## src/rtl/fetch_unit.sv

```systemverilog
// rtl/fetch_unit.sv - instruction fetch stage with PC, program-memory reads and AVR two-word detection
// Latches one- or two-word instructions for decode; pc_load redirects and aborts fetches.
module fetch_unit #(
  parameter int                    PC_WIDTH     = 16,
  parameter logic [PC_WIDTH-1:0]   RESET_VECTOR = '0
) (
  input  logic                clk,
  input  logic                reset,
  input  logic                en_PM,
  input  logic                en_Fetch,
  input  logic                pc_load,
  input  logic [PC_WIDTH-1:0] pc_target,
  output logic [PC_WIDTH-1:0] pm_addr,
  output logic                pm_rd,
  input  logic [15:0]         pm_data,
  output logic [15:0]         ir,
  output logic [15:0]         ir2,
  output logic [PC_WIDTH-1:0] instr_pc,
  output logic                instr_valid,
  output logic                long_instr,
  output logic                fetch_stall,
  output logic [PC_WIDTH-1:0] pc
);

  typedef enum logic [1:0] {
    S_IDLE  = 2'd0,
    S_WAIT  = 2'd1,
    S_WORD2 = 2'd2,
    S_WAIT2 = 2'd3
  } state_t;

  localparam logic [PC_WIDTH-1:0] PC_ONE = {{(PC_WIDTH-1){1'b0}}, 1'b1};

  state_t              state_q, state_d;
  logic [PC_WIDTH-1:0] pc_q, pc_d;
  logic [15:0]         ir_q, ir_d;
  logic [15:0]         ir2_q, ir2_d;
  logic [PC_WIDTH-1:0] instr_pc_q, instr_pc_d;
  logic                valid_q, valid_d;
  logic                long_q, long_d;
  logic                word_is_long;

  // JMP/CALL and LDS/STS carry an address in the following program word.
  assign word_is_long = ((pm_data & 16'hFE0C) == 16'h940C) ||
                        ((pm_data & 16'hFC0F) == 16'h9000);

  always_ff @(posedge clk or negedge reset) begin
    if (!reset) begin
      state_q    <= S_IDLE;
      pc_q       <= RESET_VECTOR;
      ir_q       <= 16'h0000;
      ir2_q      <= 16'h0000;
      instr_pc_q <= '0;
      valid_q    <= 1'b0;
      long_q     <= 1'b0;
    end else begin
      state_q    <= state_d;
      pc_q       <= pc_d;
      ir_q       <= ir_d;
      ir2_q      <= ir2_d;
      instr_pc_q <= instr_pc_d;
      valid_q    <= valid_d;
      long_q     <= long_d;
    end
  end

  always_comb begin
    state_d     = state_q;
    pc_d        = pc_q;
    ir_d        = ir_q;
    ir2_d       = ir2_q;
    instr_pc_d  = instr_pc_q;
    valid_d     = valid_q;
    long_d      = long_q;
    pm_rd       = 1'b0;
    fetch_stall = 1'b0;

    case (state_q)
      S_IDLE: begin
        pm_rd = en_PM;
        if (en_PM) begin
          valid_d = 1'b0;
          state_d = S_WAIT;
        end
      end
      S_WAIT: begin
        if (en_Fetch) begin
          ir_d       = pm_data;
          instr_pc_d = pc_q;
          pc_d       = pc_q + PC_ONE;
          if (word_is_long) begin
            fetch_stall = 1'b1;
            state_d     = S_WORD2;
          end else begin
            valid_d = 1'b1;
            long_d  = 1'b0;
            state_d = S_IDLE;
          end
        end
      end
      S_WORD2: begin
        pm_rd       = 1'b1;
        fetch_stall = 1'b1;
        state_d     = S_WAIT2;
      end
      S_WAIT2: begin
        ir2_d   = pm_data;
        pc_d    = pc_q + PC_ONE;
        long_d  = 1'b1;
        valid_d = 1'b1;
        state_d = S_IDLE;
      end
      default: state_d = S_IDLE;
    endcase

    // A redirect wins over everything and leaves the decode-facing registers untouched.
    if (pc_load) begin
      pc_d        = pc_target;
      state_d     = S_IDLE;
      valid_d     = 1'b0;
      fetch_stall = 1'b0;
      ir_d        = ir_q;
      ir2_d       = ir2_q;
      instr_pc_d  = instr_pc_q;
      long_d      = long_q;
    end
  end

  assign pm_addr     = pc_q;
  assign pc          = pc_q;
  assign ir          = ir_q;
  assign ir2         = ir2_q;
  assign instr_pc    = instr_pc_q;
  assign instr_valid = valid_q;
  assign long_instr  = long_q;

endmodule

```

## config.mk

```make
export PLATFORM = asap7
export DESIGN_NAME = fetch_unit
export DESIGN_NICKNAME = d
export VERILOG_FILES = /design/src/rtl/fetch_unit.sv
export SDC_FILE = /design/constraint.sdc
export NUM_CORES = 1
export LEC_CHECK = 0
export ABC_CLOCK_PERIOD_IN_PS = 356
export BUFFER_PORTS_ARGS = -buffer_cell BUFx2_ASAP7_75t_R
export CORE_MARGIN = 0.5
export CORE_UTILIZATION = 30
export CORNER = TC
export CTS_CLUSTER_DIAMETER = 50
export CTS_CLUSTER_SIZE = 25
export DETAILED_ROUTE_END_ITERATION = 7
export PLACE_DENSITY = 0.59
export SLEW_MARGIN = 15
export SYNTH_ARGS = -nofsm -noshare
export SYNTH_HDL_FRONTEND = slang
export SYNTH_SLANG_ARGS = --single-unit
```

## constraint.sdc

```tcl
# times in ps, capacitances in fF
create_clock -name clk -period 356 [get_ports clk]
set_clock_uncertainty 5 [all_clocks]
set_input_delay 53.4 -clock clk [delete_from_list [all_inputs] [get_ports clk]]
set_output_delay 53.4 -clock clk [all_outputs]
set_load 0.5 [all_outputs]
```

; ---- Yosys cells after proc, flatten, opt, wreduce, memory -nomap -nowiden
; Index checks and enable logic that the tools add are counted.
[classes]
div = 0
addsub = 1
order_cmp = 0
n_mux = 21
n_reduce_logical = 11
n_eq_ne = 10
mul = 0
shift = 0
n_bitwise = 1
[op_table]
columns = operator, n
row1 = 16-bit 2-to-1 mux, 2
row2 = 16-bit one-hot mux with 2 select lines, 1
row3 = 16-bit by 1-bit adder with 16-bit output (second input constant), 1
row4 = 10-bit == test (second input constant), 1
row5 = 9-bit == test (second input constant), 1
row6 = 1-bit 2-to-1 mux, 9
row7 = 3-bit != test (second input constant), 3
row8 = 2-bit 2-to-1 mux, 4
row9 = 2-bit one-hot mux with 4 select lines, 1
row10 = 4-bit AND reduction, 2
row11 = 1-bit one-hot mux with 2 select lines, 3
row12 = 2-bit AND reduction, 3
row13 = 2-bit == test (second input constant), 2
row14 = 2-bit != test (second input constant), 2
row15 = 4-bit nonzero test, 1
row16 = 1-bit one-hot mux with 3 select lines, 1
row17 = 3-bit AND reduction, 1
row18 = 3-bit nonzero test, 1
row19 = 2-bit by 1-bit == test with 1-bit output (second input constant), 1
row20 = 2-bit logical NOT, 1
row21 = 2-bit nonzero test, 1
row22 = 1-bit logical OR, 1
row23 = 1-bit NOT, 1
[word_totals]
latchBits = 0
romBits = 0
ram_bits = 0
memories = 0
register_bits = 68
in_bits = 37

; ---- Depth between registers and ports, before layout
; Gate-level depths: netlist of the first run.
[depth]
depth_word = 6
depth_mapped = 7

; ---- Worst setup path before layout of the first run
; No wires, ideal clock.
[synth_timing]
path_type = register -> register
from = reg pc_q[1] (netlist: pc[1])
to = reg pc_q[7] (netlist: pc[7])
setup_ps = 28.3
arrival_ps = 234.0
synth_period_minus_slack_ps = 267.3
t_required_ps = 322.7
path_stages_with_launch = 6
slack_ps = 88.7
path_cell_list = DFFASRHQNx1 -> OR5x1 -> BUFx3 -> OR5x1 -> OA21x2 -> OAI22x1
[synth_via]
elab_chain_len = 4
[synth_rtl]
columns = item, line_no
row1 = "start, declared", 35  ; logic [PC_WIDTH-1:0] pc_q, pc_d;
row2 = "start signal, assigned", 58  ; pc_q <= pc_d;
row3 = 16-bit by 1-bit adder with 16-bit output *, "90, 108"
row4 = 16-bit 2-to-1 mux, 87  ; if (en_Fetch) begin
row5 = 16-bit one-hot mux with 2 select lines *, 78  ; case (state_q)
row6 = 16-bit 2-to-1 mux *, 117  ; if (pc_load) begin
; Every way passes the cells marked *; elsewhere a longest branch is shown, timed or not. The select of a mux whose other input is x is not followed.
; A chain may end at the register's enable or synchronous reset.

; ---- Worst setup path after layout of the first run
[layout_timing]
from = reg state_q[1]
to = out fetch_stall
[layout_via]
elab_chain_len = 3
elab_cells_between_ends = 4
cone_classes = eq/ne (2) / mux (2)
[layout_rtl]
columns = item, line_no
row1 = "start, declared", 34  ; state_t state_q, state_d;
row2 = "start signal, assigned", 57  ; state_q <= state_d;
row3 = 2-bit == test / 2-bit by 1-bit == test with 1-bit output (equally long branches), 78
row4 = 1-bit one-hot mux with 2 select lines *, 78
row5 = 1-bit 2-to-1 mux *, 117
row6 = "end, declared", 21  ; output logic fetch_stall,
; Every way passes the cells marked *; elsewhere a longest branch is shown, timed or not.

==> results of run 1 <==
## repair_timing
| item | 4_1_cts | 5_1_grt |
|---|---|---|
| setup buffers | 1 | 1 |
| pin swaps | 0 | 0 |
| setup endpoints to repair | 1 | 1 |
| hold endpoints to repair | 12 | 3 |
| hold buffers | 3 | 3 |
| gates resized for setup | 0 | 0 |
## synth_stat cells
| master | n | share of area, % |
|---|---|---|
| OR3x1 | 9 | 1.5 |
| OA21x2 | 35 | 6.8 |
| AND5x1 | 1 | 0.22 |
| AOI21x1 | 7 | 1.6 |
| OR4x1 | 6 | 1.2 |
| NAND2x1 | 35 | 5.8 |
| DFFASRHQNx1 | 68 | 49 |
| AO22x1 | 5 | 1.2 |
| NOR3x1 | 3 | 0.92 |
| AOI22x1 | 2 | 0.56 |
| AO32x1 | 2 | 0.44 |
| AO21x1 | 28 | 4.7 |
| INVx1 | 77 | 6.4 |
| AND3x1 | 3 | 0.50 |
| OA221x2 | 1 | 0.44 |
| OAI21x1 | 4 | 0.89 |
| TIEHIx1 | 1 | 0.083 |
| OR5x1 | 6 | 1.3 |
| OAI22x1 | 3 | 0.83 |
| OA211x2 | 9 | 2.0 |
| BUFx6f | 1 | 0.28 |
| OA31x2 | 3 | 1.2 |
| AND2x2 | 23 | 3.8 |
| BUFx3 | 3 | 0.50 |
| XNOR2x2 | 1 | 0.31 |
| OA22x2 | 2 | 0.56 |
| OR2x2 | 6 | 1.0 |
| AND4x2 | 1 | 0.22 |
| NOR2x1 | 6 | 1.0 |
| BUFx2 | 33 | 4.6 |
## path summary, 6_finish.rpt
check                                            start                 endpoint  slack [ps]  cells past startpoint
worst max register to register       pc[4]$_DFFE_PN0P_        pc[9]$_DFFE_PN0P_          66                      5
min in group asynchronous                        reset  instr_pc[2]$_DFFE_PN0P_          20                      3
worst min register to register  long_instr$_DFFE_PN0P_   long_instr$_DFFE_PN0P_          51                      1
max in group asynchronous                        reset        ir[5]$_DFFE_PN0P_         296                      3
worst max-delay path            state_q[1]$_DFFE_PN0P_              fetch_stall          14                      5
worst min-delay path                        pm_data[8]       ir2[8]$_DFFE_PN0P_           7                      2
## state kept, by name, summed over array words and instances, names as in the netlist
signal	cells
state_q	2
ir	16
instr_pc	16
ir2	16
long_instr	1
pc	16
instr_valid	1
## logic make-up after synthesis
kind of cell,synth area share (%)
compound gates,21.24
flops,49.08
xor+xnor,0.3054
simple gates,17.52
buf+inv,11.77
other cells,0.08329
## metal layers
| layer | vias to the layer above | track usage [%] | wire [um] |
|---|---|---|---|
| M2 | 2224 | 16.98 | 472 |
| M4 | 59 | 2.570 | 119 |
| M3 | 262 | 13.65 | 527 |
| M6 | 0 | 0 | 0 |
| M7 | - | 0 | 0 |
| M1 | 1511 | - | - |
| M5 | 0 | 2.820 | 48 |
## power by group through the flow
| stage | registers [W] | clock network (W) | logic (W) |
|---|---|---|---|
| global route | 0.000257 | 0.000184 | 0.000176 |
| global placement | 0.000261 | 0 | 0.000164 |
| floorplan | 0.000259 | 0 | 0.0000997 |
| finish | 0.000255 | 0.000172 | 0.000166 |
| detailed placement | 0.000261 | 0 | 0.000165 |
| CTS | 0.000256 | 0.000175 | 0.000166 |
## layout make-up
| type | count | area share (%) |
|---|---|---|
| inverters | 77 | 4.984 |
| repair buffers | 138 | 15.23 |
| well taps | 96 | 4.142 |
| clock buffers | 12 | 2.222 |
| flip-flops and latches | 68 | 38.14 |
| clock inverters | 4 | 0.5178 |
| multi-input cells | 201 | 30.36 |
| tie cells | 68 | 4.401 |
## metrics by stage
stage                power, W  worst slack, ps  instance area [um^2]  util [%]  instances
CTS                 0.0005974            3.926                 67.27     39.40        660
global route        0.0006181            1.916                 67.58     39.57        664
detailed placement  0.0004261            56.11                 65.11     38.13        640
global placement    0.0004251            56.78                 65.11     38.13        640
floorplan           0.0003586            88.73                 55.45         -        451
finish              0.0005931            14.27                 67.58     39.57        664
==> impl_metrics.tcl, run 1 <==
set metrics [dict create \
    outcome "finished, final reports clean" \
    layout_common_cells "BUFx2 (126), INVx1 (77), DFFASRHQNx1 (68), TIEHIx1 (68)" \
    yosys_warnings 1 \
    arrival_ps 283 \
    synth_seq_cells 68 \
    die_y_um 14.23 \
    overflow 0 \
    slew_violations 0 \
    htree_levels 3 \
    grt_pass1_wl_um 1808 \
    initial_core_util_pct 30.75 \
    intPower_w 0.0004097 \
    dieArea_um2 202.5 \
    routedWlPerCell_um 1.759 \
    viasPerCell 6.108 \
    final.setup.tns_ps 0 \
    ys_seq_area_share_pct 49.08 \
    port_buffers 120 \
    cpPeakStageDelay_ps 63 \
    critPathRequiredTime_ps 298 \
    whs_ps 6.550 \
    start_kind "flip-flop" \
    relSlewSlack_pct 58.99 \
    insertion_delay_ps 64 \
    path_delay_family "simple AND/OR/NAND/NOR gates" \
    clkTransAtPathRegs_ps 24 \
    drt_wl_total_um 1168 \
    yosysUniqueCellTypes 30 \
    drc 0 \
    worst_path_max_delay_cell "DFFASRHQNx1" \
    clkPwrFrac_pct 29.0 \
    ant_nets 0 \
    diodes 0 \
    firstDrtPassIters 3 \
    fill_cells 902 \
    tightestPinTransition_ps 131.2 \
    critPathKind "flip-flop to output port" \
    fmax_ghz 2.926 \
    switching_power_w 0.0001833 \
    worstPathCellList "INVx1, OR4x1, OR4x1, AOI21x1, BUFx2" \
    vias 4056 \
    register_area_um2 25.78 \
    multi_input_area_um2 20.51 \
    num_rows 48 \
    worst-path-buf-inv 2 \
    gp_congestion 0.5439 \
    p_per_area_nw_per_um2 8776 \
    comb_power_share_pct 27.9 \
    period_share_pct 95.99 \
    crit_top_cell "OR4x1" \
    rsz0062_at_grt "false" \
    cts_root_buffer "BUFx4" \
    grt_max_degree 36 \
    hold_path_class "primary input to flip-flop" \
    maxCapViolations 0 \
    avgSynthCellArea_um2 0.1368 \
    cts_tree "done" \
    hold_violations 0 \
    die_w_um 14.23 \
    final_common_cell "BUFx2" \
    cts.path.max_buffers 2 \
    synthToLayoutAreaGrowth_pct 28.68 \
    synthesis.area_um2 52.52 \
    synth_cells 384 \
    period_needed_ps 341.7 \
    grt_pass1_vias 3789 \
    p_sw_share_pct 30.90 \
    grt.total_usage_pct 7.318 \
    num_io_pins 121 \
    critPathCaptureType "output port" \
    clock-sinks 68 \
    layout-drive-gt1-share_pct 41.37 \
    cts_buffers 9 \
    dp_hpwl_um 848.9 \
    fin_nets 600 \
    seqPwrFrac_pct 43.1 \
    core_um2 170.8 \
    setup_viol 0 \
    drtIter0Drc 86 \
    p_leak_nw 46.60 \
    worstPathMaxFanout 5 \
    peakVddDrop_v 0.002171 \
]
Note: power is estimated with default switching activity, not from simulation.
==> run 2: changes to the inputs <==
CORE_UTILIZATION = 53   (was 30)
PLACE_DENSITY = 0.89   (was 0.59)
==> run 2 against run 1 <==
Net effect: worst hold slack worse by 0.53 ps; combinational power about the same; setup slack worse by 0.28 ps; register-to-register slack lost 18 ps; sequential power barely moved; total power fell by 6.9%; sequential share of layout area grew 0.42 points; global-route usage increased by 4.1 points; largest cell class unchanged; highest routed layer unchanged.
==> impl_metrics.tcl, run 2 (synthesis results as in run 1) <==
set metrics [dict create \
    clock-sinks 68 \
    clkTransAtPathRegs_ps 34 \
    whs_ps 6.018 \
    final.setup.tns_ps 0 \
    hold_end "ir2[13]$_DFFE_PN0P_" \
    comb_power_share_pct 30.3 \
    critPathRequiredTime_ps 298 \
    fill_cells 516 \
    die_y_um 10.95 \
    timing.rr.end "pc[15]$_DFFE_PN0P_" \
    critPathKind "flip-flop to output port" \
    switching_power_w 0.0001796 \
    drt_wl_total_um 1093 \
    arrival_ps 284 \
    p_per_area_nw_per_um2 8261 \
    diodes 0 \
    rsz0062_at_grt "false" \
    r2r_setup_slack_ps 48 \
    hold_violations 0 \
    timing.rr.start "pc[2]$_DFFE_PN0P_" \
    peakVddDrop_v 0.002973 \
    insertion_delay_ps 62 \
    tightestPinTransition_ps 167.6 \
    seqPwrFrac_pct 46.1 \
    slew_violations 0 \
    grt.total_usage_pct 11.41 \
    clkPwrFrac_pct 23.6 \
    grt_pass1_wl_um 1784 \
    num_rows 36 \
    overflow 0 \
    cts-resized-gates 0 \
    drc 0 \
    setup_viol 0 \
    htree_levels 3 \
    intPower_w 0.0003726 \
    vias 4145 \
    initial_core_util_pct 54.68 \
    viasPerCell 6.416 \
    period_share_pct 96.07 \
    rr_worst_depth 4 \
    worstPathMaxFanout 5 \
    m4_length_um 116 \
    dieArea_um2 120.0 \
    maxCapViolations 0 \
    p_sw_share_pct 32.52 \
    power_w 0.0005523 \
    grt_max_degree 40 \
    die_w_um 10.95 \
    postLayoutCoreUtil_pct 69.60 \
    gp_congestion 0.5774 \
    fmax_ghz 2.924 \
    cts.path.max_buffers 2 \
    fin_nets 606 \
    min_from "pm_data[13]" \
    core_um2 96.05 \
    relSlewSlack_pct 47.62 \
    cts_buffers 9 \
    top_layer_used "M5" \
    start_kind "flip-flop" \
    p_leak_nw 46.16 \
    wl_m2_um 367 \
    critPathCaptureType "output port" \
    grt_pass1_vias 3990 \
    firstDrtPassIters 4 \
    num_io_pins 121 \
    outcome "finished, final reports clean" \
    layout_common_cells "BUFx2 (144), INVx1 (77), DFFASRHQNx1 (68), TIEHIx1 (68)" \
    final_common_cell "BUFx2" \
    routedWlPerCell_um 1.692 \
    dp_hpwl_um 811.7 \
    layout-drive-gt1-share_pct 41.99 \
    wl_m3_um 545 \
    hold_path_class "primary input to flip-flop" \
    port_buffers 120 \
    synthToLayoutAreaGrowth_pct 27.29 \
    period_needed_ps 342.0 \
    drtIter0Drc 97 \
    cts_tree "done" \
    cts_root_buffer "BUFx2" \
    min_path_cells 2 \
    ant_nets 0 \
]
run 2: stage by stage:
| step | worst slack [ps] | cell area, um^2 | instances |
|---|---|---|---|
| floorplan | 88.73 | 55.45 | 451 |
| global placement | 58.52 | 64.30 | 614 |
| detailed placement | 54.70 | 64.30 | 614 |
| CTS | 12.88 | 66.41 | 640 |
| global route | 2.978 | 66.85 | 646 |
| finish | 13.99 | 66.85 | 646 |
run 2: power groups by stage:
| stage | Combinational [W] | Clock [W] | Sequential, W |
|---|---|---|---|
| 2_1_floorplan | 0.0000997 | 0 | 0.000259 |
| 6_report | 0.000167 | 0.000130 | 0.000255 |
| 5_1_grt | 0.000177 | 0.000139 | 0.000256 |
| 3_3_place_gp | 0.000162 | 0 | 0.000261 |
| 3_5_place_dp | 0.000164 | 0 | 0.000262 |
| 4_1_cts | 0.000167 | 0.000132 | 0.000255 |
run 2: layer usage:
layer  track usage (%)  vias to the layer above
M1                   -                     1523
M2               25.23                     2171
M3               23.15                      344
M4               2.831                      107
M5               4.964                        0
M6                   0                        0
M7                   0                        -
run 2: repair_timing:
item                                    4_1_cts  5_1_grt
setup buffers                                 2        0
hold endpoints to repair                      8        7
hold buffers                                  8        6
endpoints found under the setup margin        1        0
run 2: worst max path at each step:
stage | from | endpoint | slack [ps] | cells past startpoint
global route | state_q[1]$_DFFE_PN0P_ | fetch_stall | 3 | 5
finish | state_q[1]$_DFFE_PN0P_ | fetch_stall | 14 | 5
global placement | pm_data[3] | fetch_stall | 59 | 6
floorplan | pc[1]$_DFFE_PN0P_ | pc[7]$_DFFE_PN0P_ | 89 | 5
CTS | state_q[1]$_DFFE_PN0P_ | fetch_stall | 13 | 5
detailed placement | pc[2]$_DFFE_PN0P_ | pc[15]$_DFFE_PN0P_ | 55 | 4
run 2: area by class of cell:
class | count | area, um^2 | share of cell area, %
repair buffers | 144 | 10.76 | 16.10
well taps | 72 | 2.100 | 3.141
clock buffers | 11 | 0.9331 | 1.396
tie cells | 68 | 2.974 | 4.449
inverters | 77 | 3.368 | 5.038
multi-input cells | 201 | 20.51 | 30.69
clock inverters | 5 | 0.4228 | 0.6325
flip-flops and latches | 68 | 25.78 | 38.56
run 2: critical path: stages, from the launching register on:
cell	delay [ps]
DFFASRHQNx1	65
INVx1	24
OR4x1	48
OR4x1	47
AOI21x1	15
BUFx2	22
